[src/rtl/sp_pkg.sv]
// Shared definitions for the serial link (transmitter and receiver sides).
package sp_pkg;

  // Alignment / idle character recognised by the receiver.
  localparam logic [7:0] COMMA_BC = 8'hBC;

  // Bits per character on the serial line.
  localparam int BITS_PER_CHAR = 8;

  // Link state: sending the opening comma run, or carrying user data.
  typedef enum logic {
    SYNC = 1'b0,
    RUN  = 1'b1
  } tx_state_e;

  // Character for a slot: the held byte once the link runs and one is waiting, else the comma.
  function automatic logic [7:0] select_char(input logic       in_run,
                                             input logic       full,
                                             input logic [7:0] hold,
                                             input logic [7:0] comma);
    select_char = (in_run && full) ? hold : comma;
  endfunction

endpackage

[src/rtl/paralelo_serial_tx_if.sv]
// Byte handshake in, serial line and status out, for the parallel-to-serial transmitter.
interface paralelo_serial_tx_if;
  import sp_pkg::*;

  logic [7:0] data_in;
  logic       valid_in;
  logic       ready_out;
  logic       data_out;
  logic       active_out;
  logic       char_start;

  // Byte producer side (drives bytes, observes the line).
  modport master (
    output data_in, valid_in,
    input  ready_out, data_out, active_out, char_start
  );

  // Transmitter side.
  modport slave (
    input  data_in, valid_in,
    output ready_out, data_out, active_out, char_start
  );

endinterface

[src/rtl/paralelo_serial_tx.sv]
// Parallel-to-serial transmitter: opens with a comma run, then shifts bytes out MSB-first,
// one bit per clock, filling empty slots with the comma character.
module paralelo_serial_tx
  import sp_pkg::*;
#(
  parameter logic [7:0] COMMA       = COMMA_BC,
  parameter int         SYNC_COMMAS = 4
) (
  input  logic                 clk_32f,
  input  logic                 reset,
  paralelo_serial_tx_if.slave  bus
);

  localparam int            CNT_W     = $clog2(BITS_PER_CHAR);
  localparam logic [0:0]    ST_SYNC   = 1'(SYNC);
  localparam logic [0:0]    ST_RUN    = 1'(RUN);
  // Comma count value seen at the slot start that loads the last sync comma.
  localparam logic [2:0]    LAST_SYNC = 3'(SYNC_COMMAS - 1);

  logic [0:0]       r_state;
  logic [CNT_W-1:0] r_bit_cnt;
  logic [2:0]       r_comma_cnt;
  logic             r_full;
  logic [7:0]       r_hold;
  logic [6:0]       r_shift;      // bits still to send after the MSB already on the line
  logic             r_data_out;
  logic             r_char_start;

  logic             w_slot_start;
  logic             w_run;
  logic             w_ready;
  logic             w_accept;
  logic             w_take_hold;
  logic [7:0]       w_char;

  assign w_slot_start = (r_bit_cnt == '0);
  assign w_run        = (r_state == ST_RUN);
  assign w_ready      = w_run && !r_full;
  assign w_accept     = bus.valid_in && w_ready;
  assign w_take_hold  = w_slot_start && w_run && r_full;
  assign w_char       = select_char(w_run, r_full, r_hold, COMMA);

  assign bus.ready_out  = w_ready;
  assign bus.data_out   = r_data_out;
  assign bus.active_out = w_run;
  assign bus.char_start = r_char_start;

  // Free-running bit position within the current byte slot.
  always_ff @(posedge clk_32f or posedge reset) begin
    if (reset) begin
      r_bit_cnt <= '0;
    end else begin
      r_bit_cnt <= r_bit_cnt + 1'b1;
    end
  end

  // Sync comma run: count commas started, enter RUN after the slot that loads the last one.
  always_ff @(posedge clk_32f or posedge reset) begin
    if (reset) begin
      r_state     <= ST_SYNC;
      r_comma_cnt <= '0;
    end else if (!w_run && w_slot_start) begin
      r_comma_cnt <= r_comma_cnt + 3'd1;
      if (r_comma_cnt == LAST_SYNC) begin
        r_state <= ST_RUN;
      end
    end
  end

  // One-byte holding register; ready is low while full, so accept and consume never coincide.
  always_ff @(posedge clk_32f or posedge reset) begin
    if (reset) begin
      r_full <= 1'b0;
      r_hold <= '0;
    end else if (w_accept) begin
      r_full <= 1'b1;
      r_hold <= bus.data_in;
    end else if (w_take_hold) begin
      r_full <= 1'b0;
    end
  end

  // Shift register and registered line outputs: load at slot start, shift on the other edges.
  always_ff @(posedge clk_32f or posedge reset) begin
    if (reset) begin
      r_shift      <= '0;
      r_data_out   <= 1'b0;
      r_char_start <= 1'b0;
    end else begin
      r_char_start <= w_slot_start;
      if (w_slot_start) begin
        r_shift    <= w_char[6:0];
        r_data_out <= w_char[7];
      end else begin
        r_shift    <= {r_shift[5:0], 1'b0};
        r_data_out <= r_shift[6];
      end
    end
  end

endmodule

[src/flat_wrapper.sv]
// flat-port wrapper written by rule: the top's interface ports become plain ports
module paralelo_serial_tx_flat import sp_pkg::*;
#(
  parameter logic [7:0] COMMA       = COMMA_BC,
  parameter int         SYNC_COMMAS = 4
)
  (clk_32f, reset, bus_data_in, bus_valid_in, bus_ready_out, bus_data_out, bus_active_out, bus_char_start);
  paralelo_serial_tx_if bus_i ();
  input  logic clk_32f;
  input  logic reset;
  input wire logic [$bits(bus_i.data_in)-1:0] bus_data_in;
  input wire logic [$bits(bus_i.valid_in)-1:0] bus_valid_in;
  output wire logic [$bits(bus_i.ready_out)-1:0] bus_ready_out;
  output wire logic [$bits(bus_i.data_out)-1:0] bus_data_out;
  output wire logic [$bits(bus_i.active_out)-1:0] bus_active_out;
  output wire logic [$bits(bus_i.char_start)-1:0] bus_char_start;
  assign bus_i.data_in = bus_data_in;
  assign bus_i.valid_in = bus_valid_in;
  assign bus_ready_out = bus_i.ready_out;
  assign bus_data_out = bus_i.data_out;
  assign bus_active_out = bus_i.active_out;
  assign bus_char_start = bus_i.char_start;
  paralelo_serial_tx #(.COMMA(COMMA), .SYNC_COMMAS(SYNC_COMMAS)) u_core (.clk_32f(clk_32f), .reset(reset), .bus(bus_i));
endmodule
[config.mk]
export PLATFORM = asap7
export DESIGN_NAME = paralelo_serial_tx_flat
export DESIGN_NICKNAME = d
export VERILOG_FILES = /design/src/rtl/sp_pkg.sv /design/src/rtl/paralelo_serial_tx_if.sv /design/src/rtl/paralelo_serial_tx.sv /design/src/flat_wrapper.sv
export SDC_FILE = /design/constraint.sdc
export NUM_CORES = 1
export LEC_CHECK = 0
export ABC_CLOCK_PERIOD_IN_PS = 230
export BUFFER_PORTS_ARGS = -buffer_cell BUFx2_ASAP7_75t_R
export CORE_MARGIN = 1.5
export CORE_UTILIZATION = 40
export CORNER = BC
export CTS_CLUSTER_SIZE = 12
export DETAILED_ROUTE_END_ITERATION = 8
export PLACE_DENSITY = 0.7
export REMOVE_ABC_BUFFERS = 1
export SETUP_SLACK_MARGIN = 15.0
export SYNTH_ARGS = -nofsm -noshare
export SYNTH_HDL_FRONTEND = slang
export SYNTH_SLANG_ARGS = --single-unit
[constraint.sdc]
# times in ps, capacitances in fF
create_clock -name clk_32f -period 230 [get_ports clk_32f]
set_clock_uncertainty 20 [all_clocks]
set_input_delay 11.5 -clock clk_32f [delete_from_list [all_inputs] [get_ports clk_32f]]
set_output_delay 11.5 -clock clk_32f [all_outputs]
set_load 10 [all_outputs]
**Yosys cells after proc, flatten, opt, wreduce, memory -nomap -nowiden**

Cells that the tools add are included.

- Register bits after elaboration: 25
- Bits of input ports: 11
- Output and inout bits: 4
- Word-level logic and storage cells: 27

- Add/subtract/negate cells: 2
- Eq/ne operators: 1
- Muxes and demuxes: 5
- Reduce and logical (&&, ||, !) cells: 11

Operators by type and width:

| kind | count |
|---|---|
| $mux 8 | 1 |
| $mux 7 | 1 |
| $add 3x1->3 const B | 2 |
| $logic_and 1x1->1 | 6 |
| $eq 3x2->1 const B | 1 |
| $logic_not 3->1 | 1 |
| $mux 1 | 3 |
| $logic_not 1->1 | 2 |
| $reduce_and 2->1 | 1 |
| $reduce_bool 2->1 | 1 |

**Logic depth before layout (Yosys ltp)**

Gate-level depths: netlist of the first run.

- Depth after elaboration: 5
- Depth in mapped cells: 5
- Depth with buffers taken out: 4

**Worst setup path before layout of the first run**

OpenSTA, ideal clock, no wires.

- Path type: register to register
- From: reg u_core.r_bit_cnt[0]
- To: reg u_core.r_data_out (netlist: u_core.bus.data_out)
- Arrival: 128.2 ps
- Required time: 194.7 ps
- Slack: 66.5 ps
- Cell stages (with the launch flop): 6
- Buffers on the path: 1
- Path through: DFFASRHQNx1 -> NAND3x2 -> INVx2 -> AND3x1 -> BUFx6f -> AOI22x1

- Longest elaborated chain between the ends: 2

Ends and longest elaborated chain:

| element | RTL line | source |
|---|---|---|
| start: declaration | paralelo_serial_tx.sv:21 | `logic [CNT_W-1:0] r_bit_cnt;` |
| start signal: assignment | paralelo_serial_tx.sv:53 | `r_bit_cnt <= r_bit_cnt + 1'b1;` |
| $logic_not 3->1 | paralelo_serial_tx.sv:36 | `assign w_slot_start = (r_bit_cnt == '0);` |
| named net u_core.w_slot_start | paralelo_serial_tx.sv:29 | `logic w_slot_start;` |
| $mux 1 | paralelo_serial_tx.sv:91 | `if (w_slot_start) begin` |
| end signal: assignment | paralelo_serial_tx.sv:93 | `r_data_out <= w_char[7];` |
| end signal: assignment | paralelo_serial_tx.sv:96 | `r_data_out <= r_shift[6];` |
| end: declaration | paralelo_serial_tx.sv:26 | `logic r_data_out;` |

The timed path passes the listed nets, and every way through them passes these cells.
A chain may end at the register's enable or synchronous reset.

**Worst setup path in the final report of the first run**

- From: reg u_core.r_state (netlist: u_core.bus.active_out)
- To: out bus_ready_out

- Longest elaborated chain between the ends: 1

Ends and longest elaborated chain:

| element | RTL line | source |
|---|---|---|
| start: declaration | paralelo_serial_tx.sv:20 | `logic [0:0] r_state;` |
| start signal: assignment | paralelo_serial_tx.sv:60 | `r_state <= ST_SYNC;` |
| start signal: assignment | paralelo_serial_tx.sv:65 | `r_state <= ST_RUN;` |
| $logic_and 1x1->1 | paralelo_serial_tx.sv:38 | `assign w_ready = w_run && !r_full;` |
| end: declaration | flat_wrapper.sv:13 | `output wire logic [$bits(bus_i.ready_out)-1:0] bus_ready_out;` |

No other way between the ends.

==> flow_metrics.py, run 1 <==
metrics = {
    "status": {
        "outcome": "finished with violations",
        "violations": "negative hold slack",
    },
    "clock_tree": {
        "tritoncts": "done",
        "insertion_delay_ps": 36,
        "cts.htree.levels": 1,
        "numClockSinks": 25,
        "ctsRootBufferMaster": "BUFx2_ASAP7_75t_R",
        "tritoncts.num_buffers": 3,
        "worst_setup_hold_path_clk_slew_ps": 30,
        "cts.repair_timing.setup_buffer_count": 0,
        "cts_buffer_depth": 2,
    },
    "critical_path": {
        "critical_path.startpoint_type": "flop",
        "reg_to_reg_setup_timing_slack_ps": 49,
        "worstSetupEndpointType": "primary output",
        "timing.critical_path.cells": "INVx2, AND2x2, BUFx2",
        "cp.arrival_ps": 166,
        "reg2regPathDepth": 4,
        "timing.critical_path.depth": 3,
        "worst_setup_path_endpoint": "bus_ready_out",
        "crit_path_max_fanout": 14,
        "timing.critical_path.buf_inv": 2,
        "endpoint_of_the_worst_register_to_register_path": "u_core.r_comma_cnt[1]",
        "timing_worst_setup_path_type": "flop to primary output",
        "timing.critical_path.required_ps": 199,
        "slowest_stage": "DFFASRHQNx1_ASAP7_75t_R",
        "regToRegStartpoint": "u_core.r_bit_cnt[1]",
        "kind_of_cell_adding_the_most_delay_to_the_critical_path": "flip-flops",
        "crit_path_max_incr_delay_ps": 56,
        "setup.worst_path.start": "u_core.bus.active_out",
    },
    "yosys": {
        "cell_types_occupying_the_most_area_after_synthesis": "DFFASRHQNx1_ASAP7_75t_R 60%, AOI21x1_ASAP7_75t_R 5.9%, AND4x1_ASAP7_75t_R 5.2%",
        "synth-seq-cells": 25,
        "synth-async-reset-ratio": 1.00,
        "yosys.area.top_type_share": 0.599,
        "synth_flop_cell": "DFFASRHQNx1_ASAP7_75t_R",
        "synthTopCellsByCount": "25 x DFFASRHQNx1_ASAP7_75t_R, 15 x INVx1_ASAP7_75t_R, 8 x AND4x1_ASAP7_75t_R, 8 x AOI21x1_ASAP7_75t_R, 5 x AOI22x1_ASAP7_75t_R",
        "syn_inst": 89,
        "synth_most_common_cell": "DFFASRHQNx1_ASAP7_75t_R",
        "yosysWarnings": 1,
        "synth_seq_area_share": 0.599,
        "post_synth_num_cell_types": 23,
        "mean_instance_size_in_the_synthesized_netlist_um2": 0.178,
        "synth.cell_area_um2": 15.8,
        "synth_top_cell_by_area": "DFFASRHQNx1_ASAP7_75t_R",
    },
    "detailed_routing": {
        "route.antenna.remaining_nets": 0,
        "via_per_inst": 5.32,
        "detailedRoute.firstIterationViolations": 36,
        "detailedRoute.firstPassIterationCount": 2,
        "drc": 0,
        "drt-total-wl_um": 279,
        "num_vias": 1085,
        "drt-wirelength-per-cell_um": 1.37,
    },
    "sta": {
        "rsz0062_at_grt": "false",
        "achievable-frequency_mhz": 5060,
        "worst_slew_pin_slew_ps": 149,
        "timing.setup.tns_ps": 0,
        "layout_min_cycle_time_ps": 198,
        "timing.final.hold_violations": 8,
        "hold-worst-slack_ps": -2.37,
        "setup_viol": 0,
        "report.final.slew_viol_count": 0,
        "period_share": 0.860,
        "final.setup.worst_slack_ps": 32.3,
        "slew_headroom": 0.534,
    },
    "die": {
        "floorplan.die.height_um": 9.29,
        "ios": 15,
        "core.rowCount": 22,
        "starting_utilization_of_the_core_area": 0.425,
        "die-width_um": 9.29,
        "fp.coreArea_um2": 37.2,
        "fp.dieArea_um2": 86.3,
    },
    "finish": {
        "filler_cell_count": 187,
        "diodes": 0,
        "finish.net_count": 172,
        "final_layout_size_suffix_gt1_frac": 0.375,
        "instances_no_fill": 204,
        "flow.area_growth_from_synthesis_pct": 35.5,
    },
    "pwr": {
        "cellInternalPower_mw": 0.281,
        "power_leakage_nw": 9.55,
        "sw_frac_of_total": 0.326,
        "vdd_drop_max_mv": 5.55,
        "comb_power_share": 0.269,
        "pwr_density_cell_nw_per_um2": 19500,
        "p_sw_mw": 0.136,
        "power_frac_clock": 0.171,
        "post-layout-total-power_mw": 0.417,
        "share_seq_of_total_power": 0.560,
    },
    "global_route": {
        "grt_first_pass_wirelength_um": 461,
        "grt_overflow": 0,
        "grt_start_max_net_pins": 26,
        "groute.usage.overall": 0.0419,
        "grt_pass1_vias": 1032,
    },
    "placement": {
        "placement.setup.worst_slack_ps": 55.6,
        "numPortBuffers": 14,
        "gp_congestion": 0.466,
        "post-place-cells": 167,
        "place_hpwl_um": 194,
    },
    "run": {
        "number_of_max_cap_violations": 0,
    },
    "min_path": {
        "holdCritPathClass": "primary input to asynchronous set/reset pin",
    },
}
==> layout make-up <==
type	instances	area, um2	area share
Sequential cell	25	9.48	0.442
Timing Repair Buffer	49	3.60	0.168
Multi-Input combinational cell	41	4.96	0.231
Tie cell	25	1.09	0.0510
Clock buffer	4	0.292	0.0136
Inverter	16	0.729	0.0340
Tap cell	44	1.28	0.0599
==> power groups by stage <==
stage	registers, mW	logic [mW]	clock network, mW
global route	0.236	0.117	0.0763
finish	0.234	0.112	0.0714
global placement	0.239	0.0812	0
CTS	0.235	0.111	0.0723
floorplan	0.239	0.0621	0
detailed placement	0.240	0.0828	0
==> tightest hold or removal path: stages <==
cell and delay, ps:
BUFx2_ASAP7_75t_R 10, BUFx2_ASAP7_75t_R 12, INVx1_ASAP7_75t_R 54
==> worst min path at each step <==
stage / end / cells after the start / from
2_1_floorplan: u_core.r_hold[7] / 2 / bus_valid_in
3_3_place_gp: u_core.r_shift[1] / 1 / u_core.r_shift[0]
3_5_place_dp: u_core.r_shift[4] / 1 / u_core.r_shift[3]
4_1_cts: u_core.r_bit_cnt[2] / 3 / reset
5_1_grt: u_core.r_bit_cnt[2] / 3 / reset
6_report: u_core.r_bit_cnt[1] / 3 / reset
==> cell usage in the layout (no fill, tap or decap), types with 2 or more instances in the layout <==
master and instances:
INVx1_ASAP7_75t_R 14, BUFx2_ASAP7_75t_R 51, OAI21x1_ASAP7_75t_R 2, NOR2x1_ASAP7_75t_R 2
AND4x1_ASAP7_75t_R 8, AOI21x1_ASAP7_75t_R 8, AOI22x1_ASAP7_75t_R 5, INVx2_ASAP7_75t_R 2
AND2x2_ASAP7_75t_R 2, TIEHIx1_ASAP7_75t_R 25, OR4x1_ASAP7_75t_R 2, BUFx3_ASAP7_75t_R 2
OR3x1_ASAP7_75t_R 3, OAI22x1_ASAP7_75t_R 2, DFFASRHQNx1_ASAP7_75t_R 25
==> cells by family (layout without fill, tap and decap cells) <==
family / Yosys count / in the layout / share of synthesized area
flops: 25 / 25 / 0.599
buf+inv: 22 / 69 / 0.0848
simple gates: 20 / 20 / 0.133
compound gates: 17 / 17 / 0.138
xor+xnor: 4 / 4 / 0.0424
other cells: 1 / 25 / 0.00276
==> layer usage <==
metal,part of all wire,routed length (um),vias to the layer above,global-route usage
M5,0.079,22,2,0.0314
M3,0.51,141,46,0.0795
M7,0,0,-,0
M4,0.057,16,20,0.00932
M6,0,0,0,0
M1,-,-,404,-
M2,0.35,98,613,0.0868
==> flip-flops by register name, summed over array words and instances, names as in the netlist <==
register,flops
u_core.r_hold,8
u_core.r_shift,7
u_core.r_bit_cnt,3
u_core.r_comma_cnt,3
u_core.bus.active_out,1
u_core.bus.char_start,1
u_core.bus.data_out,1
u_core.r_full,1
==> metrics by stage <==
step                      area (um2)   util  hold slack (ps)
final                           21.4  0.576            -2.37
after CTS                       21.4  0.576             1.22
after global routing            21.4  0.576             3.26
after detailed placement        18.7  0.503             14.8
after global placement          18.7  0.503             14.6
after floorplan                 16.2      -             8.65
==> timing repair <==
item / in CTS / in global routing
endpoints found under the hold margin: 33 / 0
resized for setup: 0 / 1
hold buffers: 33 / 0
endpoints found under the setup margin: 0 / 1
Note: power is estimated with default switching activity, not from simulation.
==> run 2: changes to the inputs <==
ABC_AREA = 1   (was unset)
ABC_CLOCK_PERIOD_IN_PS = 210   (was 230)
PLACE_DENSITY = unset   (was 0.7)
clock period = 210 ps   (was 230 ps; I/O delays follow)
==> flow_metrics.py, run 2 <==
metrics = {
    "status": {
        "violations": "negative hold slack",
        "outcome": "finished with violations",
    },
    "clock_tree": {
        "numClockSinks": 25,
        "resize_count_post_cts": 0,
        "cts.htree.levels": 1,
        "worst_setup_hold_path_clk_slew_ps": 30,
        "insertion_delay_ps": 36,
        "tritoncts.num_buffers": 3,
        "cts_buffer_depth": 2,
        "ctsRootBufferMaster": "BUFx2_ASAP7_75t_R",
        "tritoncts": "done",
    },
    "detailed_routing": {
        "detailedRoute.firstIterationViolations": 27,
        "via_per_inst": 4.72,
        "route.antenna.remaining_nets": 0,
        "detailedRoute.firstPassIterationCount": 3,
        "drt-wirelength-per-cell_um": 1.20,
        "num_vias": 1133,
        "drc": 0,
        "drt-total-wl_um": 289,
    },
    "pwr": {
        "share_seq_of_total_power": 0.511,
        "p_sw_mw": 0.134,
        "power_leakage_nw": 12.2,
        "pwr_density_cell_nw_per_um2": 17000,
        "comb_power_share": 0.298,
        "sw_frac_of_total": 0.323,
        "cellInternalPower_mw": 0.281,
        "power_frac_clock": 0.190,
        "post-layout-total-power_mw": 0.414,
        "vdd_drop_max_mv": 3.34,
    },
    "critical_path": {
        "regToRegStartpoint": "u_core.r_full",
        "timing.critical_path.cells": "BUFx3, INVx2, BUFx2",
        "crit_path_max_incr_delay_ps": 54,
        "kind_of_cell_adding_the_most_delay_to_the_critical_path": "buffers and inverters",
        "timing.critical_path.required_ps": 180,
        "timing.critical_path.depth": 3,
        "slowest_stage": "DFFASRHQNx1_ASAP7_75t_R",
        "critical_path.startpoint_type": "flop",
        "setup.worst_path.start": "u_core.bus.active_out",
        "worstSetupEndpointType": "primary output",
        "timing.critical_path.buf_inv": 3,
        "reg2regPathDepth": 7,
        "crit_path_max_fanout": 5,
        "timing_worst_setup_path_type": "flop to primary output",
        "cp.arrival_ps": 157,
    },
    "finish": {
        "reg.largest.list": "u_core.r_hold x8, u_core.r_shift x7",
        "final_common_cell": "BUFx2_ASAP7_75t_R",
        "finish.net_count": 204,
        "diodes": 0,
        "most-common-layout-cells": "53 x BUFx2_ASAP7_75t_R, 25 x DFFASRHQNx1_ASAP7_75t_R, 25 x TIEHIx1_ASAP7_75t_R",
        "post-route-cell-area_um2": 24.4,
        "instances_no_fill": 240,
        "top_register": "u_core.r_hold",
        "largest_register_ffs": 8,
        "flow.area_growth_from_synthesis_pct": 35.3,
        "final_layout_size_suffix_gt1_frac": 0.464,
    },
    "placement": {
        "post-place-cells": 198,
        "detailed_place.area_um2": 21.3,
        "numPortBuffers": 14,
        "gp_congestion": 0.479,
        "place_hpwl_um": 190,
    },
    "yosys": {
        "yosys.area.top_type_share": 0.525,
        "synth_most_common_cell": "DFFASRHQNx1_ASAP7_75t_R",
        "syn_inst": 113,
        "synth_seq_area_share": 0.525,
        "yosysWarnings": 1,
        "synthTopCellsByCount": "25 x DFFASRHQNx1_ASAP7_75t_R, 14 x AND2x2_ASAP7_75t_R, 14 x INVx1_ASAP7_75t_R",
        "synth_flop_cell": "DFFASRHQNx1_ASAP7_75t_R",
        "mean_instance_size_in_the_synthesized_netlist_um2": 0.160,
        "synth-seq-cells": 25,
        "synth_top_cell_by_area": "DFFASRHQNx1_ASAP7_75t_R",
        "synth-async-reset-ratio": 1.00,
        "post_synth_num_cell_types": 18,
        "cell_types_occupying_the_most_area_after_synthesis": "DFFASRHQNx1_ASAP7_75t_R 52%, NOR2x2_ASAP7_75t_R 8.1%, OAI21x1_ASAP7_75t_R 7.7%",
        "synth.cell_area_um2": 18.1,
    },
    "die": {
        "ios": 15,
        "core.rowCount": 24,
        "floorplan.die.height_um": 9.72,
        "fp.dieArea_um2": 94.5,
        "fp.coreArea_um2": 43.4,
        "starting_utilization_of_the_core_area": 0.416,
        "die-width_um": 9.72,
    },
    "min_path": {
        "holdCritPathClass": "primary input to asynchronous set/reset pin",
    },
    "global_route": {
        "grt_use_m4": 0.0126,
        "grt_first_pass_wirelength_um": 498,
        "gr_layer_usage_m2": 0.0839,
        "grt_start_max_net_pins": 26,
        "grt_overflow": 0,
        "grt_pass1_vias": 1132,
        "groute.usage.overall": 0.0393,
        "grt.busiest_layer": "M2",
        "global_route.usage.m3": 0.0801,
    },
    "sta": {
        "hold-worst-slack_ps": -1.24,
        "worst_slew_pin_slew_ps": 161,
        "timing.setup.tns_ps": 0,
        "report.final.slew_viol_count": 0,
        "layout_min_cycle_time_ps": 188,
        "rsz0062_at_grt": "false",
        "period_share": 0.893,
        "timing.final.hold_violations": 4,
        "slew_headroom": 0.497,
        "achievable-frequency_mhz": 5330,
        "setup_viol": 0,
    },
    "run": {
        "number_of_max_cap_violations": 0,
    },
}
==> run 2: cell count changes after synthesis, moves of 3 or more <==
cell                 before  now
NAND2x1_ASAP7_75t_R       1   11
AND4x1_ASAP7_75t_R        8    0
OAI21x1_ASAP7_75t_R       2   12
OR3x1_ASAP7_75t_R         3    0
AND2x2_ASAP7_75t_R        2   14
NOR2x1_ASAP7_75t_R        2   12
AOI22x1_ASAP7_75t_R       5    0
NOR2x2_ASAP7_75t_R        0   10
AOI21x1_ASAP7_75t_R       8    0
==> run 2: per-layer routing <==
layer,up-vias,wire (um),share of wire
M7,-,0,0
M6,0,0,0
M5,0,7,0.024
M4,10,16,0.055
M3,31,146,0.51
M2,625,118,0.41
M1,467,-,-
==> run 2: layout make-up <==
class | count | area (um2)
inverter | 16 | 0.729
clock buffer | 4 | 0.292
sequential | 25 | 9.48
timing repair buffer | 53 | 3.92
tap | 48 | 1.40
fill | 235 | 19.0
tie | 25 | 1.09
multi-input combinational | 69 | 7.52
==> run 2: worst register-to-register path, stage by stage, from the launching register on <==
cell	delay, ps
DFFASRHQNx1_ASAP7_75t_R	52
INVx2_ASAP7_75t_R	14
NOR2x2_ASAP7_75t_R	13
NAND2x2_ASAP7_75t_R	25
NOR2x1_ASAP7_75t_R	15
BUFx2_ASAP7_75t_R	18
NOR2x2_ASAP7_75t_R	7
BUFx2_ASAP7_75t_R	12
==> run 2: power by group through the flow <==
| stage | clock (mW) | combinational (mW) | sequential [mW] |
|---|---|---|---|
| floorplan | 0 | 0.0855 | 0.214 |
| detailed placement | 0 | 0.0978 | 0.217 |
| global route | 0.0845 | 0.130 | 0.213 |
| finish | 0.0789 | 0.124 | 0.212 |
| global placement | 0 | 0.0965 | 0.217 |
| CTS | 0.0808 | 0.121 | 0.212 |
==> run 2: cell families (layout without fill, tap and decap cells) <==
kind of cell / after synthesis / in the layout / synth area share
other cells: 1 / 25 / 0.00242
flops: 25 / 25 / 0.525
buf+inv: 19 / 73 / 0.0613
compound gates: 13 / 13 / 0.0823
simple gates: 51 / 52 / 0.294
xor+xnor: 4 / 4 / 0.0355
==> run 2: final timing paths <==
check / slack [ps] / endpoint
setup reg to reg: 23 / u_core.r_hold[7]
hold / removal: -1 / u_core.r_comma_cnt[0]
min in group clk_32f: 13 / u_core.r_hold[5]
hold reg to reg: 17 / u_core.r_shift[0]
max in group asynchronous: 140 / u_core.r_full
setup / recovery: 22 / bus_active_out
==> run 2: repair_timing <==
action | in CTS | in global routing
setup endpoints to repair | 0 | 6
setup buffers | 0 | 2
hold buffers | 35 | 0
endpoints found under the hold margin | 34 | 0
==> run 2: stage by stage <==
stage	utilization	setup WS, ps	hold WS, ps
2_1_floorplan	-	20.5	-3.64
3_3_place_gp	0.492	47.2	8.90
3_5_place_dp	0.492	43.4	9.21
4_1_cts	0.557	19.3	2.30
5_1_grt	0.563	18.0	4.78
6_report	0.563	22.4	-1.24
